### src/rtl/wb_io_master.sv
// Purpose: bridges one J1 CPU I/O read/write into one Wishbone classic-pipelined cycle.
// Latency: a zero-wait slave stalls the CPU for 3 cycles; each STALL or ack-wait cycle adds one.
// Backpressure: io_busy holds the CPU until ACK or timeout; wb_stall holds STB in place.
module wb_io_master #(
    parameter int AW      = 16,
    parameter int DW      = 16,
    parameter int TIMEOUT = 255
) (
    input  logic            clk,
    input  logic            rst_n,
    input  logic            io_rd,
    input  logic            io_wr,
    input  logic [AW-1:0]   io_addr,
    input  logic [DW-1:0]   io_dout,
    output logic [DW-1:0]   io_din,
    output logic            io_busy,
    output logic            io_err,
    output logic            wb_cyc,
    output logic            wb_stb,
    output logic            wb_we,
    output logic [AW-1:0]   wb_adr,
    output logic [DW-1:0]   wb_dat_o,
    output logic [DW/8-1:0] wb_sel,
    input  logic [DW-1:0]   wb_dat_i,
    input  logic            wb_ack,
    input  logic            wb_stall
);

    localparam int CW = $clog2(TIMEOUT + 1);

    localparam logic [1:0] S_IDLE = 2'd0;
    localparam logic [1:0] S_REQ  = 2'd1;
    localparam logic [1:0] S_WAIT = 2'd2;
    localparam logic [1:0] S_DONE = 2'd3;

    logic [1:0]    state;
    logic [CW-1:0] cnt;
    logic          in_bus;
    logic          ack_ok;
    logic          timeout;

    // The CPU is stalled from the request cycle until DONE, where it may advance.
    assign io_busy = (state == S_IDLE && (io_rd || io_wr)) || state == S_REQ || state == S_WAIT;
    assign wb_sel  = '1;
    assign in_bus  = (state == S_REQ) || (state == S_WAIT);

    // An ACK only counts once the strobe has been accepted (same edge in REQ is fine).
    assign ack_ok  = wb_ack && ((state == S_REQ && !wb_stall) || state == S_WAIT);
    // A real ACK on the last allowed cycle beats the timeout.
    assign timeout = in_bus && (cnt == CW'(TIMEOUT - 1)) && !ack_ok;

    // Bus cycle sequencer: launch, wait for accept/ack or timeout, one DONE cycle.
    always_ff @(posedge clk or negedge rst_n) begin
        if (!rst_n) begin
            state    <= S_IDLE;
            cnt      <= '0;
            wb_cyc   <= 1'b0;
            wb_stb   <= 1'b0;
            wb_we    <= 1'b0;
            wb_adr   <= '0;
            wb_dat_o <= '0;
            io_din   <= '0;
            io_err   <= 1'b0;
        end else begin
            io_err <= 1'b0;
            case (state)
                S_IDLE: begin
                    if (io_rd || io_wr) begin
                        wb_adr   <= io_addr;
                        wb_dat_o <= io_dout;
                        wb_we    <= io_wr;
                        wb_cyc   <= 1'b1;
                        wb_stb   <= 1'b1;
                        cnt      <= '0;
                        state    <= S_REQ;
                    end
                end
                S_REQ, S_WAIT: begin
                    cnt <= cnt + 1'b1;
                    if (ack_ok) begin
                        wb_cyc <= 1'b0;
                        wb_stb <= 1'b0;
                        if (!wb_we) io_din <= wb_dat_i;
                        state  <= S_DONE;
                    end else if (timeout) begin
                        wb_cyc <= 1'b0;
                        wb_stb <= 1'b0;
                        if (!wb_we) io_din <= '1;
                        io_err <= 1'b1;
                        state  <= S_DONE;
                    end else if (state == S_REQ && !wb_stall) begin
                        wb_stb <= 1'b0;
                        state  <= S_WAIT;
                    end
                end
                // The CPU's request lines still belong to the finished access here.
                S_DONE: state <= S_IDLE;
                default: state <= S_IDLE;
            endcase
        end
    end

endmodule

### config.mk
export PLATFORM = asap7
export DESIGN_NAME = wb_io_master
export DESIGN_NICKNAME = d
export VERILOG_FILES = /design/src/rtl/wb_io_master.sv
export SDC_FILE = /design/constraint.sdc
export NUM_CORES = 1
export LEC_CHECK = 0
export ABC_AREA = 0
export ABC_CLOCK_PERIOD_IN_PS = 330
export BUFFER_PORTS_ARGS = -buffer_cell BUFx2_ASAP7_75t_R
export CAP_MARGIN = 25
export CORE_MARGIN = 2
export CORE_UTILIZATION = 35
export CORNER = BC
export DETAILED_ROUTE_END_ITERATION = 7
export MAX_ROUTING_LAYER = M5
export PLACE_DENSITY = 0.71
export SKIP_LAST_GASP = 1
export SLEW_MARGIN = 15
export SYNTH_ARGS = -nofsm -noshare
export SYNTH_HDL_FRONTEND = slang
export SYNTH_SLANG_ARGS = --single-unit
### constraint.sdc
# times in ps, capacitances in fF
create_clock -name clk -period 330 [get_ports clk]
set_input_delay 49.5 -clock clk [delete_from_list [all_inputs] [get_ports clk]]
set_output_delay 49.5 -clock clk [all_outputs]
set_load 2 [all_outputs]
==> results of run 1 <==
per-stage QoR:
stage	utilization, %	hold slack, ps	setup slack (ps)	instances
after floorplan	-	32.6	125	358
after global placement	45.6	40.4	82.8	529
after detailed placement	45.6	40.4	75.9	529
after CTS	47.4	13.0	60.1	544
after global routing	47.4	12.5	51.1	544
final	47.4	14.5	61.2	544
layout make-up:
| class | count | share of cell area (%) |
|---|---|---|
| clock buffer | 14 | 3.53 |
| tap | 80 | 4.18 |
| inverter | 79 | 6.25 |
| tie | 64 | 5.02 |
| multi-input combinational | 135 | 24.4 |
| clock inverter | 1 | 0.157 |
| timing repair buffer | 109 | 14.3 |
| sequential | 62 | 42.1 |
tightest hold or removal path, stage by stage:
cell and delay [ps]:
BUFx2 10, INVx1 6, AOI22x1 6
registers in the layout (all words and copies together) (netlist names):
signal / flops
io_din: 16
wb_adr: 16
wb_dat_o: 16
cnt: 8
state: 2
io_err: 1
wb_cyc: 1
wb_stb: 1
wb_we: 1
synth_stat cells:
cell type,instances,share of area [%]
DFFASRHQNx1,62,55
OR3x4,2,0.62
XOR2x2,2,0.76
BUFx12f,1,0.62
OR3x1,6,1.2
AND3x1,33,6.8
OAI21x1,4,1.1
INVx1,77,7.9
XNOR2x2,1,0.38
BUFx2,13,2.2
OA21x2,7,1.7
OR3x2,1,0.24
NOR2x2,1,0.34
AOI22x1,16,5.5
TIEHIx1,1,0.10
BUFx3,1,0.21
BUFx6f,3,1.0
OR2x2,1,0.21
AO32x1,2,0.55
NAND2x1,6,1.2
AO21x2,1,0.24
NOR3x1,1,0.38
OR4x1,4,0.96
AO21x1,39,8.0
INVx2,2,0.28
AND2x2,4,0.83
NAND2x2,1,0.34
OA211x2,1,0.28
NOR2x1,2,0.41
logic make-up (layout without fill, tap and decap cells):
group | count (synthesis) | after routing
buffers and inverters | 97 | 203
AO/OA/AOI/OAI | 70 | 70
flip-flops | 62 | 62
AND/OR/NAND/NOR | 62 | 62
XOR/XNOR | 3 | 3
other | 1 | 64
power breakdown:
group	switching (mW)	total, mW	leakage [nW]	internal (mW)
combinational	0.410	0.754	15.7	0.345
sequential	0.0782	0.537	7.16	0.459
clock	0.101	0.256	1.74	0.155
total	0.589	1.55	24.6	0.958
metal layers:
metal,wire length [um],vias to the layer above
M4,101,72
M5,90,0
M7,0,-
M3,417,161
M1,-,1197
M2,404,1644
M6,0,0
worst paths after layout:
check,to,cells after the start,start
worst max-delay path,io_busy,4,state[0]
worst min-delay path,io_din[0],3,wb_dat_i[0]
worst max register to register,io_din[5],5,state[0]
worst min register to register,io_din[1],1,io_din[1]
max in group asynchronous,cnt[3],1,rst_n
min in group asynchronous,wb_adr[1],1,rst_n
==> flow_summary.toml, run 1 <==
[logic_synthesis]
syn_area_per_cell_um2 = 0.144
seq_area_frac_synth_pct = 55.4
synthDistinctLibCells = 29
syn-cell-area_um2 = 42.4
ys_ff_latch = 62
share_of_the_synthesized_area_in_compound_gates_ao_oa_aoi_oai_pct = 17.4
yosys.area_share.xor_xnor_pct = 1.13
synth_comb_area_leader = "compound AO/OA/AOI/OAI gates"
netlist_instances = 295
synthAdderAreaFrac_pct = 0
yosysWarnings = 1
synth-simple-area-share_pct = 13.6

[power_and_ir_drop]
vdd_ir_drop_max_v = 0.00913
p_per_area_nw_per_um2 = 27700
design_power_total_mw = 1.55
static-leakage-power_nw = 24.6

[placed_design]
postPlaceCellArea_um2 = 53.7
hpwl_um = 780
gp_routability_congestion = 0.581
placement.io_buffers = 106

[global_routing]
gr-usage-all-layers_pct = 7.14
groute.layer.m3.usage_pct = 9.07
grt.m2_usage_pct = 12.2
gr-total-overflow = 0
maximum_number_of_pins_on_one_net_before_global_route_repair = 63
via_count_of_the_first_global_routing_pass = 3000
grt.busiest_layer = "M2"
grt_pass1_wl_um = 1590
m4_usage_pct = 2.65

[routing]
drt_drc_violations_left = 0
post_drt_via_cell_ratio = 5.65
vias = 3074
wl_per_cell_um = 1.86
drt_pass1_iterations = 4
routed_wire_length_um = 1010
count_of_routing_violations_after_the_opening_detailed_route_iteration = 45
route.antenna.remaining_nets = 0

[worst_setup_path]
timing.critical_path.buf_inv = 2
path_cells = "XOR2x2 > NOR2x1 > INVx1 > BUFx2"
critical-path-slowest-cell = "DFFASRHQNx1"
critPathTopFamily = "flip-flops"
rrSetupSlack_ps = 71
critPathRequiredTime_ps = 281
slowest_delay_ps = 66
worst-setup-path-type = "reg2out"
worstSetupEndpointType = "primary output"
cp-start-kind = "flop"
crit_fanout = 10
critical_path_arrival_ps = 219

[sta]
max_slew.worst_pin.slew_ps = 207
timing_max_transition_violations_final = 0
finClkSkew_ps = 2.38
finalHoldViolations = 0
fmaxAchievable_mhz = 3720
min_period_over_period_pct = 81.5
timing.setup.tns_ps = 0
timing.max_slew.rel_slack_pct = 35.3
setup_viol = 0
period_minus_slack_ps = 269
setup_repair_after_global_routing_missed_its_margin = "no"

[floorplan]
placement_rows = 40
die-height_um = 15.0
start_util_pct = 36.0
die_area_um2 = 225
design.portCount = 109
die_w_um = 15.0
core_area_um2 = 118

[layout]
syn2layout_area_growth_pct = 31.6
fill_cells = 647
layout.area.seq_um2 = 23.5
final_common_cell = "BUFx2"
finish.instance_area_um2 = 55.8
antennaDiodeCount = 0
combined_area_of_the_multi_input_logic_cells_um2 = 13.6
layout_common_cells = "BUFx2, INVx1, TIEHIx1"
final_net_count = 514
final_layout_size_suffix_gt1_share_pct = 31.9

[clock_network]
post_cts_resized = 0
clockBufferDepth = 2
post_cts_hold_buffer_count = 0
ctsHtreeMaxLevel = 3
cts_root_buf = "BUFx4"
cts_setup_buffers = 0
insertion_delay_ps = 45
clock_slew_at_reported_path_ffs_ps = 16
tritoncts = "built"
cts_made_buffers = 9
cts_num_sinks = 62

[worst_hold_path]
min-delay-path-class = "in2reg"

[outcome]
outcome = "finished clean"

[run]
cap_violations = 0
Power figures use the tool's default switching activity.
==> run 2: changes to the inputs <==
Settings changed: ABC_CLOCK_PERIOD_IN_PS 330 to 220, PLACE_DENSITY 0.71 to 0.73.
Clock period 330 ps to 220 ps, I/O delays scaled along.
==> run 2 against run 1 <==
Against the previous run:
- sequential share of layout area is 2.1 points lower
- hold slack worse by 7.9 ps
- non-clock buffer count increased by 31
- clock-buffer cell count grew 1
- sequential power rose by 46%
- setup slack worse by 52 ps
- register-to-register slack worse by 59 ps
- via count rose by 7.2%
- critical path depth up 1
- flip-flop and latch count stayed put
==> flow_summary.toml, run 2 (synthesized netlist as in run 1, its figures left out) <==
[worst_setup_path]
crit_fanout = 6
critPathRequiredTime_ps = 187
worstSetupEndpointType = "primary output"
critical_path.reg2reg.startpoint = "state[0]"
r2r_depth = 7
rrSetupSlack_ps = 12
cp-start-kind = "flop"
critical_path_arrival_ps = 177
worst-setup-path-type = "reg2out"
rr_endpoint = "wb_dat_o[10]"

[clock_network]
cts_num_sinks = 62
ctsHtreeMaxLevel = 3
tritoncts = "built"
clock_slew_at_reported_path_ffs_ps = 15
cts_made_buffers = 9
clockBufferDepth = 2
insertion_delay_ps = 45
cts_root_buf = "BUFx4"

[layout]
reg.largest.list = "io_din: 16 flops, wb_adr: 16 flops, wb_dat_o: 16 flops"
finish.instance_area_um2 = 58.7
combined_area_of_the_multi_input_logic_cells_um2 = 13.7
layout.area.seq_um2 = 23.5
antennaDiodeCount = 0
syn2layout_area_growth_pct = 38.4
fill_cells = 606
final_net_count = 545
layout_common_cells = "BUFx2, INVx1, TIEHIx1"
final_common_cell = "BUFx2"
final_layout_size_suffix_gt1_share_pct = 36.7

[worst_hold_path]
hold_end = "wb_we"
min_from = "io_wr"
hold-path-cell-count = 2
min-delay-path-class = "in2reg"

[power_and_ir_drop]
share_seq_of_total_power_pct = 32.4
power_frac_comb_pct = 51.6
power.share.clock_pct = 16.1
p_int_mw = 1.52
static-leakage-power_nw = 26.9
vdd_ir_drop_max_v = 0.0145
p_per_area_nw_per_um2 = 41400
p_sw_mw = 0.912
switching_share_pct = 37.5

[sta]
finClkSkew_ps = 2.33
min_period_over_period_pct = 95.6
timing.setup.tns_ps = 0
timing.max_slew.rel_slack_pct = 76.0
finalHoldViolations = 0
max_slew.worst_pin.slew_ps = 76.8
period_minus_slack_ps = 210
timing_max_transition_violations_final = 0
fmaxAchievable_mhz = 4750
setup_repair_after_global_routing_missed_its_margin = "no"
setup_viol = 0

[routing]
post_drt_via_cell_ratio = 5.72
drt_pass1_iterations = 4
route.antenna.remaining_nets = 0
wl_per_cell_um = 1.84
routed_wire_length_um = 1060
drt_drc_violations_left = 0
vias = 3295
count_of_routing_violations_after_the_opening_detailed_route_iteration = 68

[floorplan]
placement_rows = 40
die_w_um = 15.0
design.portCount = 109
die-height_um = 15.0
die_area_um2 = 225
core_area_um2 = 118
start_util_pct = 36.0

[global_routing]
gr-total-overflow = 0
via_count_of_the_first_global_routing_pass = 3088
m4_usage_pct = 3.21
grt.busiest_layer = "M2"
gr-usage-all-layers_pct = 7.38
maximum_number_of_pins_on_one_net_before_global_route_repair = 41
groute.layer.m3.usage_pct = 10.2
grt.m2_usage_pct = 12.0
grt_pass1_wl_um = 1640

[placed_design]
postPlaceCellArea_um2 = 54.9
hpwl_um = 827
placement.io_buffers = 106
gp_routability_congestion = 0.585

[outcome]
outcome = "finished clean"

[run]
cap_violations = 0
==> run 2: changes by cell type in the layout (fill, tap and decap cells not counted), sizes merged <==
| cell | change |
|---|---|
| BUF | +32 |
==> run 2: worst max path at each step <==
stage | startpoint | to | slack (ps) | cells past startpoint
after floorplan | state[0] | io_din[0] | 15 | 8
after global placement | state[1] | io_din[11] | 21 | 6
after detailed placement | state[1] | io_din[13] | 17 | 6
after CTS | state[1] | io_busy | 0.8 | 5
after global routing | state[1] | io_busy | 0.2 | 5
final | state[1] | io_busy | 10 | 5
==> run 2: per-layer routing <==
layer	routed length, um	vias to the layer above
M2	403	1752
M7	0	-
M4	114	61
M3	466	222
M1	-	1260
M6	0	0
M5	72	0
==> run 2: worst max-delay path: stages (launching register included) <==
cell	delay (ps)
DFFASRHQNx1	44
BUFx3	20
OA21x2	23
NOR2x2	12
INVx2	12
BUFx2	18
==> run 2: per-stage QoR <==
step	cells	setup WS (ps)	hold WS [ps]	util (%)	total power, mW
after floorplan	358	14.5	16.1	-	1.69
after global placement	539	21.1	40.5	46.6	2.00
after detailed placement	539	17.1	40.2	46.6	2.02
after CTS	574	0.774	5.05	49.7	2.43
after global routing	576	0.183	4.00	49.8	2.53
final	576	9.60	6.63	49.8	2.43
==> run 2: power groups by stage <==
stage / registers, mW / clock network [mW] / logic (mW)
2_1_floorplan: 0.780 / 0 / 0.906
3_3_place_gp: 0.803 / 0 / 1.20
6_report: 0.786 / 0.390 / 1.25
4_1_cts: 0.787 / 0.396 / 1.25
3_5_place_dp: 0.805 / 0 / 1.21
5_1_grt: 0.795 / 0.410 / 1.32
==> run 2: timing repair <==
item | CTS | global route
setup endpoints to repair | 1 | 1
resized for setup | 2 | 0
setup buffers | 2 | 3
hold endpoints to repair | 38 | 0
pin swaps | 1 | 1
hold buffers | 17 | 0
==> run 2: final cells by class <==
cell class / count / share of cell area [%]
Tap cell: 80 / 3.98
Clock buffer: 15 / 3.55
Inverter: 79 / 5.96
Timing Repair Buffer: 140 / 18.2
Tie cell: 64 / 4.77
Clock inverter: 1 / 0.124
Sequential cell: 62 / 40.1
Multi-Input combinational cell: 135 / 23.3
==> run 3: changes to the inputs <==
Settings changed: HOLD_SLACK_MARGIN set to 6.0, RECOVER_POWER set to 50.
==> run 3 against run 2 <==
Against the previous run:
- clock skew is 0.22 ps higher
- first-iteration DRC count is 4.4% lower
- hold slack worse by 0.58 ps
- power is 0.44% higher
- setup slack better by 0.16 ps
- via count is 3.1% higher
- register-to-register slack hardly changed
- clock power hardly changed
- die area stayed put
- cell area is 2.9% higher
- non-clock buffer count is 25 higher
- routed wire length is 3.6% higher
- highest routed layer unchanged
==> flow_summary.toml, run 3 (synthesized netlist as in run 1, its figures left out) <==
[outcome]
outcome = "finished clean"

[layout]
antennaDiodeCount = 0
final_net_count = 570
finish.instance_area_um2 = 60.4
fill_cells = 610
layout_common_cells = "BUFx2, INVx1, TIEHIx1"
final_common_cell = "BUFx2"
layout.area.seq_um2 = 23.5
reg.largest.list = "io_din: 16 flops, wb_adr: 16 flops, wb_dat_o: 16 flops"
final_layout_size_suffix_gt1_share_pct = 39.7
combined_area_of_the_multi_input_logic_cells_um2 = 13.7
syn2layout_area_growth_pct = 42.4

[clock_network]
ctsHtreeMaxLevel = 3
clock_slew_at_reported_path_ffs_ps = 15
cts_root_buf = "BUFx4"
tritoncts = "built"
cts_num_sinks = 62
clockBufferDepth = 2
insertion_delay_ps = 45
cts_made_buffers = 9

[worst_setup_path]
rr_endpoint = "io_din[12]"
r2r_depth = 7
critical-path-slowest-cell = "DFFASRHQNx1"
critical_path_arrival_ps = 177
critical_path.reg2reg.startpoint = "state[0]"
worstSetupEndpointType = "primary output"
cp-start-kind = "flop"
critPathRequiredTime_ps = 187
slowest_delay_ps = 44
worst-setup-path-type = "reg2out"
path_cells = "BUFx3 > OA21x2 > NOR2x2 > INVx2 > BUFx2"
rrSetupSlack_ps = 12
crit_fanout = 6

[sta]
timing.setup.tns_ps = 0
timing.max_slew.rel_slack_pct = 61.0
timing_max_transition_violations_final = 0
min_period_over_period_pct = 95.6
max_slew.worst_pin.slew_ps = 125
setup_repair_after_global_routing_missed_its_margin = "no"
period_minus_slack_ps = 210
fmaxAchievable_mhz = 4760
setup_viol = 0
finClkSkew_ps = 2.54
finalHoldViolations = 0

[routing]
route.antenna.remaining_nets = 0
vias = 3397
drt_drc_violations_left = 0
wl_per_cell_um = 1.82
drt_pass1_iterations = 4
post_drt_via_cell_ratio = 5.65
routed_wire_length_um = 1100
count_of_routing_violations_after_the_opening_detailed_route_iteration = 65

[placed_design]
postPlaceCellArea_um2 = 54.9
placement.io_buffers = 106
hpwl_um = 827
gp_routability_congestion = 0.585

[global_routing]
grt_pass1_wl_um = 1650
grt.busiest_layer = "M2"
maximum_number_of_pins_on_one_net_before_global_route_repair = 41
m4_usage_pct = 3.12
gr-usage-all-layers_pct = 7.45
gr-total-overflow = 0
groute.layer.m3.usage_pct = 10.4
grt.m2_usage_pct = 12.0
via_count_of_the_first_global_routing_pass = 3133

[floorplan]
die-height_um = 15.0
die_w_um = 15.0
design.portCount = 109
start_util_pct = 36.0
die_area_um2 = 225
placement_rows = 40
core_area_um2 = 118

[power_and_ir_drop]
p_per_area_nw_per_um2 = 40400
vdd_ir_drop_max_v = 0.0145
static-leakage-power_nw = 27.9

[run]
cap_violations = 0

[worst_hold_path]
min-delay-path-class = "in2async"
[run 3: cell count changes in the layout (fill, tap and decap cells not counted), sizes merged]
cell,previous run,this run
BUF,155,180
[run 3: worst max-delay path, delay by kind of cell (launching register included)]
family | cells | cell delay, ps
AOI/OAI and AO/OA | 1 | 23
buffers and inverters | 3 | 50
DFF | 1 | 44
and+or+nand+nor | 1 | 12
[run 3: cell type report]
class                   count  share of cell area, %
inverters                  79                   5.79
tie cells                  64                   4.64
repair buffers            165                   20.5
clock buffers              15                   3.45
well taps                  80                   3.86
clock inverters             1                  0.121
multi-input cells         135                   22.7
flip-flops and latches     62                   38.9
[run 3: what timing repair did]
action                                  4_1_cts  5_1_grt
endpoints found under the hold margin        45       18
pin swaps                                     1        1
hold buffers                                 24       18
setup buffers                                 2        3
gates cloned                                  0        0
resized for setup                             2        0
endpoints found under the setup margin        1        1
[run 3: through the flow]
step           instances  setup WS (ps)  hold WS, ps  utilization, %  power, mW
6_report             601           9.76         6.05            51.3       2.44
5_1_grt              601          0.183         6.04            51.3       2.53
4_1_cts              581          0.774         6.04            50.1       2.43
3_5_place_dp         539           17.1         40.2            46.6       2.02
3_3_place_gp         539           21.1         40.5            46.6       2.00
2_1_floorplan        358           14.5         16.1               -       1.69
[run 3: where the power goes]
group	switching [mW]	internal, mW
Combinational	0.669	0.594
Clock	0.149	0.241
Sequential	0.0997	0.687
[run 3: worst max-delay path by stage]
stage / start / slack (ps) / cells past startpoint / endpoint
global route: state[1] / 0.2 / 5 / io_busy
finish: state[1] / 10 / 5 / io_busy
detailed placement: state[1] / 17 / 6 / io_din[13]
floorplan: state[0] / 15 / 8 / io_din[0]
global placement: state[1] / 21 / 6 / io_din[11]
CTS: state[1] / 0.8 / 5 / io_busy
[run 3: per-layer routing]
layer / vias up / part of all wire (%) / wire length, um
M1: 1310 / - / -
M2: 1786 / 37 / 404
M3: 238 / 45 / 498
M4: 63 / 11 / 122
M5: 0 / 6.3 / 69
M6: 0 / 0 / 0
M7: - / 0 / 0
